This design was run with a modified .lib file in place of the original IHP SG13G2 PDK's. Gate delays, capacitances and power were changed (see the excerpt below), so these are not the results of the original IHP SG13G2. The PDK's .lef, .gds and wire RC files are unchanged.

<file path="config.mk">
export PLATFORM = ihp-sg13g2
export DESIGN_NAME = cpu_run_ctrl
export DESIGN_NICKNAME = d
export VERILOG_FILES = /design/src/rtl/cpu_run_ctrl.sv
export SDC_FILE = /design/constraint.sdc
export NUM_CORES = 1
export LEC_CHECK = 0
export BUFFER_PORTS_ARGS = -buffer_cell sg13g2_buf_2
export CORE_MARGIN = 20
export CORE_UTILIZATION = 45
export CTS_BUF_LIST = sg13g2_buf_4
export DETAILED_ROUTE_END_ITERATION = 16
export LIB_FILES = /design/modified/sg13g2_stdcell_typ_1p20V_25C.lib
export PLACE_DENSITY = 0.72
export SYNTH_ARGS = -nofsm -noshare
export SYNTH_HDL_FRONTEND = slang
export SYNTH_SLANG_ARGS = --single-unit
</file>
<file path="constraint.sdc">
create_clock -name clk -period 1.6 [get_ports clk]
set_clock_uncertainty 0.05 [all_clocks]
set_input_delay 0.32 -clock clk [delete_from_list [all_inputs] [get_ports clk]]
set_output_delay 0.32 -clock clk [all_outputs]
set_load 0.05 [all_outputs]
</file>
<file path="src/rtl/cpu_run_ctrl.sv">
// Run-control sequencer: debounced RUN/STEP/HALT buttons produce one CPU clock enable,
// with N-cycle stepping, a fetch-PC breakpoint and a count of enabled cycles.
module cpu_run_ctrl #(
  parameter int DEBOUNCE_CYCLES = 500000,
  parameter int STEP_W          = 8,
  parameter int PC_W            = 32
) (
  input  logic              clk,
  input  logic              rst_n,
  input  logic              btn_run,
  input  logic              btn_step,
  input  logic              btn_halt,
  input  logic [STEP_W-1:0] step_count,
  input  logic              bp_en,
  input  logic [PC_W-1:0]   bp_addr,
  input  logic [PC_W-1:0]   pc_fe,
  output logic              cpu_en,
  output logic [1:0]        run_state,
  output logic              bp_hit,
  output logic [31:0]       cycle_cnt
);

  localparam int CNT_W = (DEBOUNCE_CYCLES > 1) ? $clog2(DEBOUNCE_CYCLES) : 1;
  localparam logic [CNT_W-1:0] CNT_LAST = CNT_W'(DEBOUNCE_CYCLES - 1);

  typedef enum logic [1:0] {
    S_HALT  = 2'b00,
    S_RUN   = 2'b01,
    S_STEP  = 2'b10,
    S_BREAK = 2'b11
  } state_t;

  state_t            state, state_next;
  logic [STEP_W-1:0] step_left, step_left_next, step_load;
  logic              bp_skip, bp_skip_next, bp_match;
  logic              run_p, step_p, halt_p;

  // Bit order for all button vectors: [0] RUN, [1] STEP, [2] HALT
  logic [2:0]       btn_raw, sync1, sync2, deb, deb_d, pulse;
  logic [CNT_W-1:0] deb_cnt [3];

  assign btn_raw = {btn_halt, btn_step, btn_run};

  // A button's debounced level flips only after DEBOUNCE_CYCLES consecutive disagreeing samples
  always_ff @(posedge clk or negedge rst_n) begin
    if (!rst_n) begin
      sync1 <= '0;
      sync2 <= '0;
      deb   <= '0;
      deb_d <= '0;
      for (int i = 0; i < 3; i++) deb_cnt[i] <= '0;
    end else begin
      sync1 <= btn_raw;
      sync2 <= sync1;
      deb_d <= deb;
      for (int i = 0; i < 3; i++) begin
        if (sync2[i] == deb[i]) begin
          deb_cnt[i] <= '0;
        end else if (deb_cnt[i] == CNT_LAST) begin
          deb_cnt[i] <= '0;
          deb[i]     <= sync2[i];
        end else begin
          deb_cnt[i] <= deb_cnt[i] + 1'b1;
        end
      end
    end
  end

  assign pulse  = deb & ~deb_d;
  assign run_p  = pulse[0];
  assign step_p = pulse[1];
  assign halt_p = pulse[2];

  assign step_load = (step_count == '0) ? STEP_W'(1) : step_count;
  assign bp_match  = bp_en && (pc_fe == bp_addr) && !bp_skip;

  always_ff @(posedge clk or negedge rst_n) begin
    if (!rst_n) begin
      state     <= S_HALT;
      step_left <= '0;
      bp_skip   <= 1'b0;
    end else begin
      state     <= state_next;
      step_left <= step_left_next;
      bp_skip   <= bp_skip_next;
    end
  end

  always_comb begin
    state_next     = state;
    step_left_next = step_left;
    bp_skip_next   = bp_skip;
    if (bp_skip && (!bp_en || (pc_fe != bp_addr))) bp_skip_next = 1'b0;
    if (halt_p) begin
      state_next     = S_HALT;
      step_left_next = '0;
      bp_skip_next   = 1'b0;
    end else begin
      case (state)
        S_HALT: begin
          if (step_p) begin
            state_next     = S_STEP;
            step_left_next = step_load;
          end else if (run_p) begin
            state_next = S_RUN;
          end
        end
        S_RUN: begin
          if (bp_match) state_next = S_BREAK;
        end
        S_STEP: begin
          if (bp_match) begin
            state_next     = S_BREAK;
            step_left_next = '0;
          end else if (cpu_en) begin
            step_left_next = step_left - STEP_W'(1);
            if (step_left == STEP_W'(1)) state_next = S_HALT;
          end
        end
        S_BREAK: begin
          // Resuming arms bp_skip so the parked instruction can leave fetch
          if (step_p) begin
            state_next     = S_STEP;
            step_left_next = step_load;
            bp_skip_next   = 1'b1;
          end else if (run_p) begin
            state_next   = S_RUN;
            bp_skip_next = 1'b1;
          end
        end
        default: state_next = S_HALT;
      endcase
    end
  end

  always_comb begin
    cpu_en    = ((state == S_RUN) || (state == S_STEP)) && !bp_match;
    bp_hit    = (state == S_BREAK);
    run_state = state;
  end

  always_ff @(posedge clk or negedge rst_n) begin
    if (!rst_n) cycle_cnt <= '0;
    else if (cpu_en) cycle_cnt <= cycle_cnt + 32'd1;
  end

endmodule

</file>
<file path="ihp-sg13g2_excerpts/config.mk">
# From ihp-sg13g2/config.mk (excerpt)
# A value set with ?= is a default, which the design's own settings replace.
export DONT_USE_CELLS += \
sg13g2_lgcp_1 \
sg13g2_sighold \
sg13g2_slgcp_1 \
sg13g2_dfrbp_2
export IO_PLACER_V ?= Metal2
export IO_PLACER_H ?= Metal3
export MIN_ROUTING_LAYER    ?= Metal2
export MAX_ROUTING_LAYER    ?= Metal5
</file>
<file path="ihp-sg13g2_excerpts/tech.lef">
# From ihp-sg13g2/lef/sg13g2_tech.lef (excerpt)
LAYER Metal2
  TYPE ROUTING ;
  DIRECTION VERTICAL ;
  PITCH 0.48 ;
  WIDTH 0.20 ;
END Metal2
LAYER Metal3
  TYPE ROUTING ;
  DIRECTION HORIZONTAL ;
  PITCH 0.42 ;
  WIDTH 0.20 ;
END Metal3
LAYER Metal4
  TYPE ROUTING ;
  DIRECTION VERTICAL ;
  PITCH 0.48 ;
  WIDTH 0.20 ;
END Metal4
LAYER Metal5
  TYPE ROUTING ;
  DIRECTION HORIZONTAL ;
  PITCH 0.42 ;
  WIDTH 0.20 ;
END Metal5
# From ihp-sg13g2/lef/sg13g2_stdcell.lef (excerpt)
SITE CoreSite
  CLASS CORE ;
  SIZE 0.48 BY 3.78 ;
END CoreSite
</file>
<file path="ihp-sg13g2_excerpts/setRC.tcl">
# From ihp-sg13g2/setRC.tcl (excerpt)
# kohm/um and pF/um, for estimates until the routed wires are extracted.
set_layer_rc -layer Metal2 -resistance 2.53519E-03 -capacitance 1.69121E-04
set_layer_rc -layer Metal3 -resistance 1.54329E-03 -capacitance 1.82832E-04
set_layer_rc -layer Metal4 -resistance 6.31424E-04 -capacitance 1.66454E-04
set_layer_rc -layer Metal5 -resistance 6.84051E-04 -capacitance 8.57431E-05
set_wire_rc -signal -resistance 2.07259E-03 -capacitance 1.73072E-04
set_wire_rc -clock -resistance 2.48603E-03 -capacitance 1.44812E-04
</file>
<file path="ihp-sg13g2_excerpts/modified/cells.lib">
/* modified .lib: these are not the original PDK's values */
/* Excerpt of the modified library that the flow read. It holds, for a selection of cell families,
   the type with the most total area after synthesis (run 1). It also covers part of the worst setup
   path after layout (run 1). Delay tables are given for some arcs of that path, cut to the rows and
   columns near its slews and loads. The other tables are samples, cut to their first index points.
   Everything else is left out. */
/* /design/modified/sg13g2_stdcell_typ_1p20V_25C.lib (modified) */
library (sg13g2_stdcell_typ_1p20V_25C) {
  delay_model : table_lookup;
  capacitive_load_unit (1,pf);
  leakage_power_unit : "1pW";
  time_unit : "1ns";
  voltage_unit : "1V";
  nom_voltage : 1.2;
  power_lut_template (POWER_7x7ds1) {
    variable_1 : input_transition_time;
    variable_2 : total_output_net_capacitance;
  }
  lu_table_template (TIMING_DELAY_7x7ds1) {
    variable_1 : input_net_transition;
    variable_2 : total_output_net_capacitance;
  }
  power_lut_template (passive_POWER_7x1ds1) {
    variable_1 : input_transition_time;
  }
  cell (sg13g2_a21oi_1) {
    area : 9.072;
    cell_leakage_power : 61.8176;
    pin (Y) {
      direction : "output";
      function : "!((A1*A2)+B1)";
      timing () {
        related_pin : "A1";
        timing_sense : negative_unate;
        timing_type : combinational;
        cell_rise (TIMING_DELAY_7x7ds1) {
          index_1 ("0.0186, 0.0966");
          index_2 ("0.001, 0.0234");
          values ( \
            "0.0361209, 0.137601", \
            "0.0559388, 0.162595" \
          );
        }
      }
    }
    pin (A1) {
      direction : "input";
      capacitance : 0.00250155;
    }
    pin (A2) {
      direction : "input";
      capacitance : 0.00253108;
    }
    pin (B1) {
      direction : "input";
      capacitance : 0.00238898;
    }
  }
  cell (sg13g2_and4_1) {
    area : 14.5152;
    cell_leakage_power : 63.8018;
    pin (X) {
      direction : "output";
      function : "(A*B*C*D)";
    }
    pin (A) {
      direction : "input";
      capacitance : 0.0020143;
    }
    pin (B) {
      direction : "input";
      capacitance : 0.00212142;
    }
    pin (C) {
      direction : "input";
      capacitance : 0.00211751;
    }
    pin (D) {
      direction : "input";
      capacitance : 0.00212428;
    }
  }
  cell (sg13g2_and4_2) {
    area : 16.3296;
    pin (X) {
      direction : "output";
      function : "(A*B*C*D)";
      timing () {
        related_pin : "A";
        timing_sense : positive_unate;
        timing_type : combinational;
        cell_rise (TIMING_DELAY_7x7ds1) {
          index_1 ("0.0966, 0.174");
          index_2 ("0.001, 0.0468");
          values ( \
            "0.160288, 0.252035", \
            "0.186317, 0.278768" \
          );
        }
      }
    }
    pin (A) {
      direction : "input";
      capacitance : 0.00201762;
    }
    pin (B) {
      direction : "input";
      capacitance : 0.00211869;
    }
    pin (C) {
      direction : "input";
      capacitance : 0.00211683;
    }
    pin (D) {
      direction : "input";
      capacitance : 0.00212254;
    }
  }
  cell (sg13g2_buf_1) {
    area : 7.2576;
    cell_leakage_power : 68.3965;
    pin (X) {
      direction : "output";
      function : "A";
    }
    pin (A) {
      direction : "input";
      capacitance : 0.00178808;
    }
  }
  cell (sg13g2_buf_2) {
    area : 9.072;
    pin (X) {
      direction : "output";
      function : "A";
      timing () {
        related_pin : "A";
        timing_sense : positive_unate;
        timing_type : combinational;
        cell_fall (TIMING_DELAY_7x7ds1) {
          index_1 ("0.0186, 0.0966, 0.174");
          index_2 ("0.001, 0.0468");
          values ( \
            "0.0445648, 0.0894746", \
            "0.07105, 0.116909", \
            "0.0884629, 0.135712" \
          );
        }
      }
    }
    pin (A) {
      direction : "input";
      capacitance : 0.00206922;
    }
  }
  cell (sg13g2_buf_4) {
    area : 14.5152;
    pin (X) {
      direction : "output";
      function : "A";
      timing () {
        related_pin : "A";
        timing_sense : positive_unate;
        timing_type : combinational;
        cell_fall (TIMING_DELAY_7x7ds1) {
          index_1 ("0.0186, 0.0966, 0.174");
          index_2 ("0.001, 0.0936");
          values ( \
            "0.0455846, 0.0924516", \
            "0.0728869, 0.12049", \
            "0.0909032, 0.140029" \
          );
        }
      }
    }
    pin (A) {
      direction : "input";
      capacitance : 0.0029247;
    }
  }
  cell (sg13g2_dfrbpq_1) {
    area : 48.9888;
    cell_leakage_power : 326.73;
    pin (Q) {
      direction : "output";
      function : "IQ";
      timing () {
        related_pin : "CLK";
        timing_sense : non_unate;
        timing_type : rising_edge;
        cell_rise (TIMING_DELAY_7x7ds1) {
          index_1 ("0.0186, 0.0966, 0.174");
          index_2 ("0.001, 0.0234, 0.039");
          values ( \
            "0.156312, 0.221556, 0.264872", \
            "0.193883, 0.259702, 0.303134", \
            "0.219552, 0.28525, 0.328671" \
          );
        }
      }
    }
    pin (CLK) {
      direction : "input";
      capacitance : 0.00238192;
      internal_power () {
        rise_power (passive_POWER_7x1ds1) {
          index_1 ("0.0186, 0.0966, 0.174");
          values ( \
            "0.0192214, 0.0185493, 0.0185952" \
          );
        }
      }
    }
    pin (D) {
      direction : "input";
      capacitance : 0.00122087;
    }
    pin (RESET_B) {
      direction : "input";
      capacitance : 0.00437453;
    }
    ff (IQ,IQN) {
      clear : "RESET_B'";
      clocked_on : "CLK";
      next_state : "D";
    }
  }
  cell (sg13g2_inv_1) {
    area : 5.4432;
    cell_leakage_power : 42.2121;
    pin (Y) {
      direction : "output";
      function : "!(A)";
      timing () {
        related_pin : "A";
        timing_sense : negative_unate;
        timing_type : combinational;
        cell_rise (TIMING_DELAY_7x7ds1) {
          index_1 ("0.0186, 0.0966");
          index_2 ("0.001, 0.0234, 0.039");
          values ( \
            "0.0211816, 0.0874438, 0.131981", \
            "0.0410284, 0.1312, 0.177512" \
          );
        }
      }
    }
    pin (A) {
      direction : "input";
      capacitance : 0.00249468;
    }
  }
  cell (sg13g2_mux2_1) {
    area : 18.144;
    cell_leakage_power : 135.486;
    pin (X) {
      direction : "output";
      function : "(!S*A0)+(S*A1)";
      timing () {
        related_pin : "A0";
        timing_sense : positive_unate;
        timing_type : combinational;
        cell_rise (TIMING_DELAY_7x7ds1) {
          index_1 ("0.0186, 0.0966, 0.174");
          index_2 ("0.001, 0.0234");
          values ( \
            "0.0839835, 0.159055", \
            "0.121735, 0.19716", \
            "0.147425, 0.2238" \
          );
        }
      }
    }
    pin (A0) {
      direction : "input";
      capacitance : 0.00289177;
    }
    pin (A1) {
      direction : "input";
      capacitance : 0.00299999;
    }
    pin (S) {
      direction : "input";
      capacitance : 0.00525232;
    }
  }
  cell (sg13g2_nand2_1) {
    area : 7.2576;
    cell_leakage_power : 42.2477;
    pin (Y) {
      direction : "output";
      function : "!(A*B)";
    }
    pin (A) {
      direction : "input";
      capacitance : 0.00230874;
    }
    pin (B) {
      direction : "input";
      capacitance : 0.0023825;
    }
  }
  cell (sg13g2_nand4_1) {
    area : 10.8864;
    pin (Y) {
      direction : "output";
      function : "!(A*B*C*D)";
      timing () {
        related_pin : "C";
        timing_sense : negative_unate;
        timing_type : combinational;
        cell_fall (TIMING_DELAY_7x7ds1) {
          index_1 ("0.0966, 0.174, 0.3294");
          index_2 ("0.001, 0.0234, 0.039");
          values ( \
            "0.113227, 0.31007, 0.442828", \
            "0.132584, 0.338224, 0.471731", \
            "0.161176, 0.38879, 0.52656" \
          );
        }
      }
    }
    pin (A) {
      direction : "input";
      capacitance : 0.00229682;
    }
    pin (B) {
      direction : "input";
      capacitance : 0.00240827;
    }
    pin (C) {
      direction : "input";
      capacitance : 0.00242326;
    }
    pin (D) {
      direction : "input";
      capacitance : 0.00239947;
    }
  }
  cell (sg13g2_nor2_1) {
    area : 7.2576;
    cell_leakage_power : 74.6312;
    pin (Y) {
      direction : "output";
      function : "!(A+B)";
      internal_power () {
        related_pin : "B";
        rise_power (POWER_7x7ds1) {
          index_1 ("0.0186, 0.0966");
          index_2 ("0.001, 0.0234");
          values ( \
            "0.00349966, 0.00415423", \
            "0.00336897, 0.00375739" \
          );
        }
      }
    }
    pin (A) {
      direction : "input";
      capacitance : 0.00307109;
    }
    pin (B) {
      direction : "input";
      capacitance : 0.00294825;
    }
  }
  cell (sg13g2_nor4_2) {
    area : 21.7728;
    pin (Y) {
      direction : "output";
      function : "!(A+B+C+D)";
      timing () {
        related_pin : "A";
        timing_sense : negative_unate;
        timing_type : combinational;
        cell_rise (TIMING_DELAY_7x7ds1) {
          index_1 ("0.0186, 0.0966, 0.174");
          index_2 ("0.001, 0.0468, 0.078");
          values ( \
            "0.106756, 0.370669, 0.547674", \
            "0.131194, 0.395635, 0.573276", \
            "0.147181, 0.414388, 0.59223" \
          );
        }
      }
    }
    pin (A) {
      direction : "input";
      capacitance : 0.00581647;
    }
    pin (B) {
      direction : "input";
      capacitance : 0.00577433;
    }
    pin (C) {
      direction : "input";
      capacitance : 0.00572878;
    }
    pin (D) {
      direction : "input";
      capacitance : 0.00558931;
    }
  }
  cell (sg13g2_o21ai_1) {
    area : 9.072;
    cell_leakage_power : 56.988;
    pin (Y) {
      direction : "output";
      function : "!((A1+A2)*B1)";
      timing () {
        related_pin : "A1";
        timing_sense : negative_unate;
        timing_type : combinational;
        cell_rise (TIMING_DELAY_7x7ds1) {
          index_1 ("0.0186, 0.0966");
          index_2 ("0.001, 0.0234, 0.039");
          values ( \
            "0.0608258, 0.203501, 0.301195", \
            "0.086767, 0.232989, 0.330942" \
          );
        }
      }
    }
    pin (A1) {
      direction : "input";
      capacitance : 0.00316926;
    }
    pin (A2) {
      direction : "input";
      capacitance : 0.00314016;
    }
    pin (B1) {
      direction : "input";
      capacitance : 0.00301705;
    }
  }
  cell (sg13g2_or2_1) {
    area : 9.072;
    cell_leakage_power : 75.8307;
    pin (X) {
      direction : "output";
      function : "(A+B)";
      timing () {
        related_pin : "A";
        timing_sense : positive_unate;
        timing_type : combinational;
        cell_rise (TIMING_DELAY_7x7ds1) {
          index_1 ("0.0186, 0.0966");
          index_2 ("0.001, 0.0234");
          values ( \
            "0.0383294, 0.0831919", \
            "0.0636007, 0.108819" \
          );
        }
      }
    }
    pin (A) {
      direction : "input";
      capacitance : 0.00229594;
    }
    pin (B) {
      direction : "input";
      capacitance : 0.00213632;
    }
  }
  cell (sg13g2_xnor2_1) {
    area : 14.5152;
    pin (Y) {
      direction : "output";
      function : "!(A^B)";
      timing () {
        related_pin : "A";
        timing_sense : non_unate;
        timing_type : combinational;
        cell_rise (TIMING_DELAY_7x7ds1) {
          index_1 ("0.0186, 0.0966");
          index_2 ("0.001, 0.0234");
          values ( \
            "0.0636434, 0.218106", \
            "0.0958672, 0.255742" \
          );
        }
      }
    }
    pin (A) {
      direction : "input";
      capacitance : 0.00455365;
    }
    pin (B) {
      direction : "input";
      capacitance : 0.00412153;
    }
  }
  cell (sg13g2_xor2_1) {
    area : 14.5152;
    cell_leakage_power : 110.89;
    pin (X) {
      direction : "output";
      function : "(A^B)";
      internal_power () {
        related_pin : "B";
        rise_power (POWER_7x7ds1) {
          index_1 ("0.0186, 0.0966");
          index_2 ("0.001, 0.0234, 0.039");
          values ( \
            "0.0139525, 0.0131304, 0.0127054", \
            "0.0125842, 0.0124752, 0.0122006" \
          );
        }
      }
    }
    pin (A) {
      direction : "input";
      capacitance : 0.00465367;
    }
    pin (B) {
      direction : "input";
      capacitance : 0.00415984;
    }
  }
}
</file>
Results with the modified .lib:
# Use of the excerpt's cells after synthesis (run 1)
# synth_cell_usage
cell_type	count	total_area_um2
dfrbpq_1	112	5486.7
xor2_1	62	899.9
xnor2_1	49	711.2
nor2_1	65	471.7
and4_1	16	232.2
nand2_1	32	232.2
buf_1	30	217.7
nand4_1	19	206.8
a21oi_1	22	199.6
inv_1	35	190.5
nor4_2	5	108.9
o21ai_1	7	63.5
mux2_1	3	54.4
or2_1	5	45.4
buf_2	3	27.2
and4_2	1	16.3
buf_4	1	14.5
other types (14)	150	1571.3
total	617	10750.3

# Slew, load and delay along the final worst setup path (run 1)
# Loads are pin plus wire capacitance. Wire resistance can move a delay away from a plain table lookup.
# layout_path_start
path_type	in2out
port_arrival_ns	0.3200
# layout_path_arcs
cell_type	pins	edges	wire_delay_in_ns	input_slew_ns	fanout	load_pF	cell_delay_ns
buf_2	A->X	fall->fall	0.0000	0.0001	1	0.0053	0.0425
xnor2_1	A->Y	fall->rise	0.0000	0.0153	1	0.0079	0.1095
nand4_1	C->Y	rise->fall	0.0001	0.1063	1	0.0073	0.1714
nor4_2	A->Y	fall->rise	0.0001	0.1299	2	0.0083	0.1803
and4_2	A->X	rise->rise	0.0001	0.1385	2	0.0201	0.2126
nor2_2	A->Y	rise->fall	0.0006	0.0687	2	0.0136	0.0583
buf_4	A->X	fall->fall	0.0003	0.0397	1	0.0569	0.0804
# layout_capture
arrival_ns	1.1776
t_required_ns	1.2300
path_slack_ns	0.0524

Results with the modified .lib:
==> impl_results.md, run 1 <==
- Buffer type at the clock tree root: sg13g2_buf_4
- Number of detailed-routing iterations run before antenna repair: 4
- Number of tap cells added at floorplan: 0
- First-pass GRT wire length: 30100 um
- Cell row count: 40
- Summed instance area of the synthesized netlist: 10800 sq um
- Clock Pin Slew Worst Setup and Hold Paths: 0.04 ns
- Placed cell count: 742
- Clock period minus worst slack: 1.55 ns
- Wire length per cell: 24.9 um
- Unique masters post-synth: 31
- Hold path start: btn_run
- Final-stage net count: 842
- Pre-CTS setup slack: -0.00659 ns
- Critical path capture point type: primary output
- Category of the most critical setup path: primary input to primary output
- VDD IR max: 9.07 mV
- Port bufs: 113
- Average vias per placed instance: 6.07
- Startpoint type of the worst setup path: primary input
- Crit path cell chain: buf_2, xnor2_1, nand4_1, nor4_2, and4_2, nor2_2, buf_4
- Maximum operating frequency: 0.646 GHz
- GPL Wtd Cong: 0.635
- Count of non-filler cells in the finished layout: 762
- Die Area: 37900 sq um
- H-tree Lvls: 4
- Max_cap viols: 0
- Total inserted antenna cells: 0
- Post-route cell area: 12100 sq um
- Total via count after detailed routing: 4627
- Dominant combinational cell family by area after synthesis: simple AND/OR/NAND/NOR gates
- Register area share after synthesis: 0.510
- Fraction of the mapped netlist area in simple logic gates: 0.247
- Total congestion overflow after global routing: 0
- Timing startpoint of the critical path: bp_addr[25]
- Longest individual stage delay on the worst path: 0.21 ns
- Detailed-route DRC error count: 0
- Num Clock Sinks: 112
- Share of the synthesized netlist area taken by xor and xnor gates: 0.150
- Number of buffers and inverters on the critical path: 2
- Total nets after synthesis: 695
- Final setup TNS: 0 ns
- Post-synthesis to final-layout area growth: 12.3%
- Static power due to leakage: 471 nW
- Multiplexer fraction of the synthesized cell area: 0.00506
- Clock buffer count from CTS: 17
- Area fraction in compound gates after synthesis: 0.0344
- Proportion of layout cells with a drive suffix above 1: 0.196
- Yosys Warn Count: 1
- Tightest Hold Check Type: primary input to flop
- Hold violation count in the final report: 0
- #FFs+latches synth: 112
- Number of max-fanout violations in the final report: 1
- Headroom to the max-slew limit: 0.871
- Detailed Route WL: 19000 um
- Data arrival, critical path: 1.18 ns
- Horiz. Die Dim: 195 um
- Largest net degree at the start of global routing: 17
- Metal3 wire length: 8520 um
- Average instance area after synthesis: 17.4 sq um
- Post-Synthesis Cells: 617
- Vias in the first global route: 4754
- Setup-violating endpoint count in the final report: 0
- Total core area: 23300 sq um
- Smallest setup slack after layout: 0.0524 ns
- Result of the run: finished with violations
- Maximum fanout along the worst path: 2
- Worst-path cell with the longest stage delay: sg13g2_and4_2
- Violations in the final reports: fanout limit
- Worst hold slack across all endpoints: 0.141 ns
- Number of slew-limit violations in the final report: 0
- Required arrival time at the worst endpoint: 1.23 ns
- Starting DRC count in detailed routing: 213
- Transition time at the pin with the least slew margin: 0.324 ns
- Clock tree from TritonCTS: built
- Skew-Pair Late Insertion Delay: 0.20 ns
- Final cycle utilization of the critical path: 0.967
- Overall routing resource usage: 0.0661
- Initial standard-cell utilization of the core: 0.461
- Detail Placement HPWL: 15200 um
- Number of ports placed on the die boundary: 114
- Prevailing post-synth register cell: sg13g2_dfrbpq_1
- Wl on Metal2: 10200 um
- Metal4 wirelength from detailed routing: 282 um
- Number of antenna violations at the first check in global routing: 0
- Maximum number of buffers from clock root to sink: 2
- Die Span Y: 195 um
- Residual antenna-violating net count after detailed routing: 0
- P per Cell Area: 660 nW/um^2
- Kind of cell adding the most delay to the critical path: simple AND/OR/NAND/NOR gates
- Post-detailed-placement cell area: 11800 sq um
- Worst reg2reg startpoint: cycle_cnt[2]$_DFFE_PN0P_
[per-layer routing]
| metal | GRT usage | up-vias | share of wire |
|---|---|---|---|
| Metal2 | 0.164 | 2112 | 0.54 |
| Metal4 | 0.00116 | 0 | 0.015 |
| Metal1 | - | 2447 | - |
| Metal5 | 0 | - | 0 |
| Metal3 | 0.106 | 68 | 0.45 |
[synth_stat cells (3+ instances only)]
library cell     count  share of area
sg13g2_o21ai_1       7         0.0059
sg13g2_buf_8         5          0.011
sg13g2_xnor2_1      49          0.066
sg13g2_buf_1        30          0.020
sg13g2_nand3_1      25          0.021
sg13g2_nand2_1      32          0.022
sg13g2_xor2_1       62          0.084
sg13g2_a21oi_1      22          0.019
sg13g2_nand2b_1     25          0.021
sg13g2_a221oi_1      3         0.0041
sg13g2_nor4_1       22          0.022
sg13g2_mux2_1        3         0.0051
sg13g2_and2_1        9         0.0076
sg13g2_nor2_1       65          0.044
sg13g2_and3_1        9          0.011
sg13g2_buf_2         3         0.0025
sg13g2_inv_1        35          0.018
sg13g2_or2_1         5         0.0042
sg13g2_nor2b_1       5         0.0042
sg13g2_nand4_1      19          0.019
sg13g2_nor4_2        5          0.010
sg13g2_and4_1       16          0.022
sg13g2_nor3_1       36          0.030
sg13g2_dfrbpq_1    112           0.51
sg13g2_a21o_1        5         0.0059
[logic make-up (layout without fill, tap and decap cells)]
group,count (synthesis),in the layout
AO/OA/AOI/OAI,37,37
XOR/XNOR,111,111
buffers and inverters,74,219
flip-flops,112,112
multiplexers,3,3
AND/OR/NAND/NOR,280,280
[registers in the layout (all words and copies together) (netlist names)]
signal     count
bp_skip        1
cycle_cnt     32
deb            3
deb_cnt       57
deb_d          3
run_state      2
step_left      8
sync1          3
sync2          3
[placed cells by master, fill, tap and decap left out, types with 15 or more instances in the layout]
cell type,n
sg13g2_xnor2_1,49
sg13g2_nand4_1,19
sg13g2_nor2_1,64
sg13g2_nand2_1,32
sg13g2_nand3_1,25
sg13g2_dfrbpq_1,109
sg13g2_a21oi_1,22
sg13g2_nand2b_1,25
sg13g2_buf_1,49
sg13g2_xor2_1,62
sg13g2_and4_1,15
sg13g2_nor4_1,21
sg13g2_buf_2,117
sg13g2_inv_1,35
sg13g2_nor3_1,36
sg13g2_buf_4,18
[metrics by stage]
stage	power, mW	utilization
floorplan	6.65	-
global placement	6.81	0.505
detailed placement	6.82	0.505
CTS	8.00	0.516
global route	8.10	0.518
finish	7.97	0.518
[area by class of cell]
type | count | area, sq um
multi-input combinational | 431 | 4710
sequential | 112 | 5490
inverter | 35 | 191
timing repair buffer | 167 | 1430
fill | 1294 | 11200
clock buffer | 17 | 247
[power breakdown]
group,internal (mW),switching (mW)
Sequential,6.46,0.0146
Clock,0.710,0.501
Combinational,0.183,0.0974
Total,7.36,0.613
[final timing paths]
kind | slack [ns] | cells after the start | to
worst min-delay path | 0.14 | 1 | sync1[0]$_DFF_PN0_
worst max-delay path | 0.05 | 7 | cpu_en
min in group asynchronous | 0.25 | 1 | deb_cnt[50]$_DFF_PN0_
worst min register to register | 0.14 | 0 | sync2[2]$_DFF_PN0_
worst max register to register | 0.16 | 8 | cycle_cnt[26]$_DFFE_PN0P_
max in group asynchronous | 0.78 | 4 | cycle_cnt[17]$_DFFE_PN0P_
[timing repair]
action,in CTS,in global routing
setup buffers,0,3
pin swaps,1,11
resized for setup,0,8
endpoints found under the setup margin,1,5
hold buffers,0,0
(Power assumes the default switching activity.)
==> run 2, diff against run 1 <==
Settings changed: ABC_CLOCK_PERIOD_IN_PS set to 1600, CTS_CLUSTER_SIZE set to 5, RECOVER_POWER set to 25.
Results with the modified .lib:
==> impl_results.md, run 2 (same netlist as run 1, synthesis figures left out) <==
- Total core area: 23300 sq um (unchanged)
- Result of the run: finished with violations (unchanged)
- First-pass GRT wire length: 30100 um (unchanged)
- Number of antenna violations at the first check in global routing: 0 (unchanged)
- Detailed Route WL: 19000 um (about the same)
- Endpoint of the lowest-slack register-to-register path: cycle_cnt[26]$_DFFE_PN0P_ (unchanged)
- R2r setup slk: 0.16 ns (about the same)
- Die Span Y: 195 um (unchanged)
- Cell row count: 40 (unchanged)
- GPL Wtd Cong: 0.635 (unchanged)
- Detailed-route DRC error count: 0 (unchanged)
- Sequential group share of total power: 0.813 (about the same)
- Regs by FF count: deb_cnt (57), cycle_cnt (32), step_left (8) (unchanged)
- VDD IR max: 9.07 mV (about the same)
- Data arrival, critical path: 1.18 ns (about the same)
- Endpoint of the most critical setup path: cpu_en (unchanged)
- Post-detailed-placement cell area: 11800 sq um (unchanged)
- H-tree Lvls: 4 (unchanged)
- Headroom to the max-slew limit: 0.871 (about the same)
- Clock period minus worst slack: 1.55 ns (unchanged)
- Critical path capture point type: primary output (unchanged)
- Clock buffer count from CTS: 17 (unchanged)
- Maximum fanout along the worst path: 2 (unchanged)
- Final cycle utilization of the critical path: 0.967 (unchanged)
- Starting DRC count in detailed routing: 213 (unchanged)
- Worst hold slack across all endpoints: 0.141 ns (about the same)
- Post-synthesis to final-layout area growth: 12.3% (about the same)
- Residual antenna-violating net count after detailed routing: 0 (unchanged)
- Number of detailed-routing iterations run before antenna repair: 4 (unchanged)
- Number of flip-flops in the largest register: 57 (unchanged)
- Cells on worst reg2reg path: 8 (unchanged)
- Violations in the final reports: fanout limit (unchanged)
- Overall routing resource usage: 0.0661 (unchanged)
- Commonest cells after routing, fill and taps aside: sg13g2_buf_2, sg13g2_dfrbpq_1, sg13g2_nor2_1 (unchanged)
- Register ranked first by flip-flop count: deb_cnt (unchanged)
- Timing startpoint of the critical path: bp_addr[25] (unchanged)
- Hold violation count in the final report: 0 (unchanged)
- Maximum number of buffers from clock root to sink: 2 (unchanged)
- Vias in the first global route: 4754 (unchanged)
- Port bufs: 113 (unchanged)
- Largest net degree at the start of global routing: 17 (unchanged)
- P per Cell Area: 660 nW/um^2 (about the same)
- Sum of internal, switching and leakage power: 7.97 mW (about the same)
- Num Clock Sinks: 112 (unchanged)
- Post-route cell area: 12100 sq um (about the same)
- Worst reg2reg startpoint: cycle_cnt[2]$_DFFE_PN0P_ (unchanged)
- Horiz. Die Dim: 195 um (unchanged)
- Power Internal: 7.36 mW (about the same)
- Final setup TNS: 0 ns (unchanged)
- Detail Placement HPWL: 15200 um (unchanged)
- Transition time at the pin with the least slew margin: 0.324 ns (about the same)
- Total via count after detailed routing: 4626 (was 4627)
- Clock Pin Slew Worst Setup and Hold Paths: 0.04 ns (about the same)
- Required arrival time at the worst endpoint: 1.23 ns (about the same)
- Commonest non-fill, non-tap cell in the layout: sg13g2_buf_2 (unchanged)
- Maximum operating frequency: 0.646 GHz (unchanged)
- Setup-violating endpoint count in the final report: 0 (unchanged)
- Wire length per cell: 24.9 um (about the same)
- Category of the most critical setup path: primary input to primary output (unchanged)
- Switching Fraction: 0.0769 (about the same)
- Max_cap viols: 0 (unchanged)
- Part of the power in the clock network: 0.152 (about the same)
- Buffer type at the clock tree root: sg13g2_buf_4 (unchanged)
- Sw power: 0.613 mW (about the same)
- Skew-Pair Late Insertion Delay: 0.20 ns (about the same)
- Number of tap cells added at floorplan: 0 (unchanged)
- Static power due to leakage: 471 nW (about the same)
- Final-stage net count: 842 (unchanged)
- Share of power burned in combinational logic: 0.035 (about the same)
- Total inserted antenna cells: 0 (unchanged)
- Proportion of layout cells with a drive suffix above 1: 0.193 (was 0.196)
- Hold path start: btn_run (unchanged)
- Total congestion overflow after global routing: 0 (unchanged)
- Tightest Hold Check Type: primary input to flop (unchanged)
- Clock tree from TritonCTS: built (unchanged)
- Number of slew-limit violations in the final report: 0 (unchanged)
- Average vias per placed instance: 6.07 (about the same)
- Initial standard-cell utilization of the core: 0.461 (unchanged)
- Startpoint type of the worst setup path: primary input (unchanged)
- Number of ports placed on the die boundary: 114 (unchanged)
- Number of max-fanout violations in the final report: 1 (unchanged)
- Die Area: 37900 sq um (unchanged)
==> run 2: cell types whose count changed in the layout (fill, tap and decap cells not counted) <==
| cell | before | now |
|---|---|---|
| sg13g2_buf_1 | 49 | 51 |
| sg13g2_buf_2 | 117 | 115 |
==> run 2: timing repair <==
item                                    4_1_cts  5_1_grt
resized for setup                             0        8
endpoints found under the setup margin        1        5
pin swaps                                     1       11
endpoints found under the hold margin         0        0
hold buffers                                  0        0
gates cloned                                  0        0
setup buffers                                 0        3
==> run 2: power by group through the flow <==
stage	Clock, mW	Sequential (mW)	Combinational [mW]
3_5_place_dp	0	6.54	0.279
5_1_grt	1.33	6.47	0.300
2_1_floorplan	0	6.54	0.112
4_1_cts	1.24	6.48	0.280
6_report	1.21	6.48	0.279
3_3_place_gp	0	6.54	0.270
==> run 2: worst min path at each step <==
stage | cells after the start | to
3_5_place_dp | 0 | sync2[2]$_DFF_PN0_
4_1_cts | 1 | sync1[1]$_DFF_PN0_
3_3_place_gp | 0 | sync2[2]$_DFF_PN0_
6_report | 1 | sync1[0]$_DFF_PN0_
2_1_floorplan | 0 | sync2[0]$_DFF_PN0_
5_1_grt | 1 | sync1[2]$_DFF_PN0_
==> run 2: per-stage QoR <==
| step | setup slack, ns | utilization | cells |
|---|---|---|---|
| after CTS | 0.00584 | 0.516 | 759 |
| after global placement | 0.0323 | 0.505 | 742 |
| after global routing | -0.0142 | 0.518 | 762 |
| final | 0.0524 | 0.518 | 762 |
| after floorplan | 0.0841 | - | 617 |
| after detailed placement | -0.00659 | 0.505 | 742 |
==> run 2: worst max-delay path: stages <==
cell	delay (ns)
sg13g2_buf_2	0.04
sg13g2_xnor2_1	0.11
sg13g2_nand4_1	0.17
sg13g2_nor4_2	0.18
sg13g2_and4_2	0.21
sg13g2_nor2_2	0.06
sg13g2_buf_4	0.08
==> run 2: layout make-up <==
cell class | count | area (sq um)
Fill cell | 1296 | 11200
Multi-Input combinational cell | 431 | 4710
Inverter | 35 | 191
Timing Repair Buffer | 167 | 1430
Clock buffer | 17 | 247
Sequential cell | 112 | 5490
==> run 2: layer usage <==
layer / GRT usage / vias to the layer above / routed length [um]
Metal1: - / 2447 / -
Metal3: 0.106 / 67 / 8520
Metal4: 0.00116 / 0 / 283
Metal5: 0 / - / 0
Metal2: 0.164 / 2112 / 10200
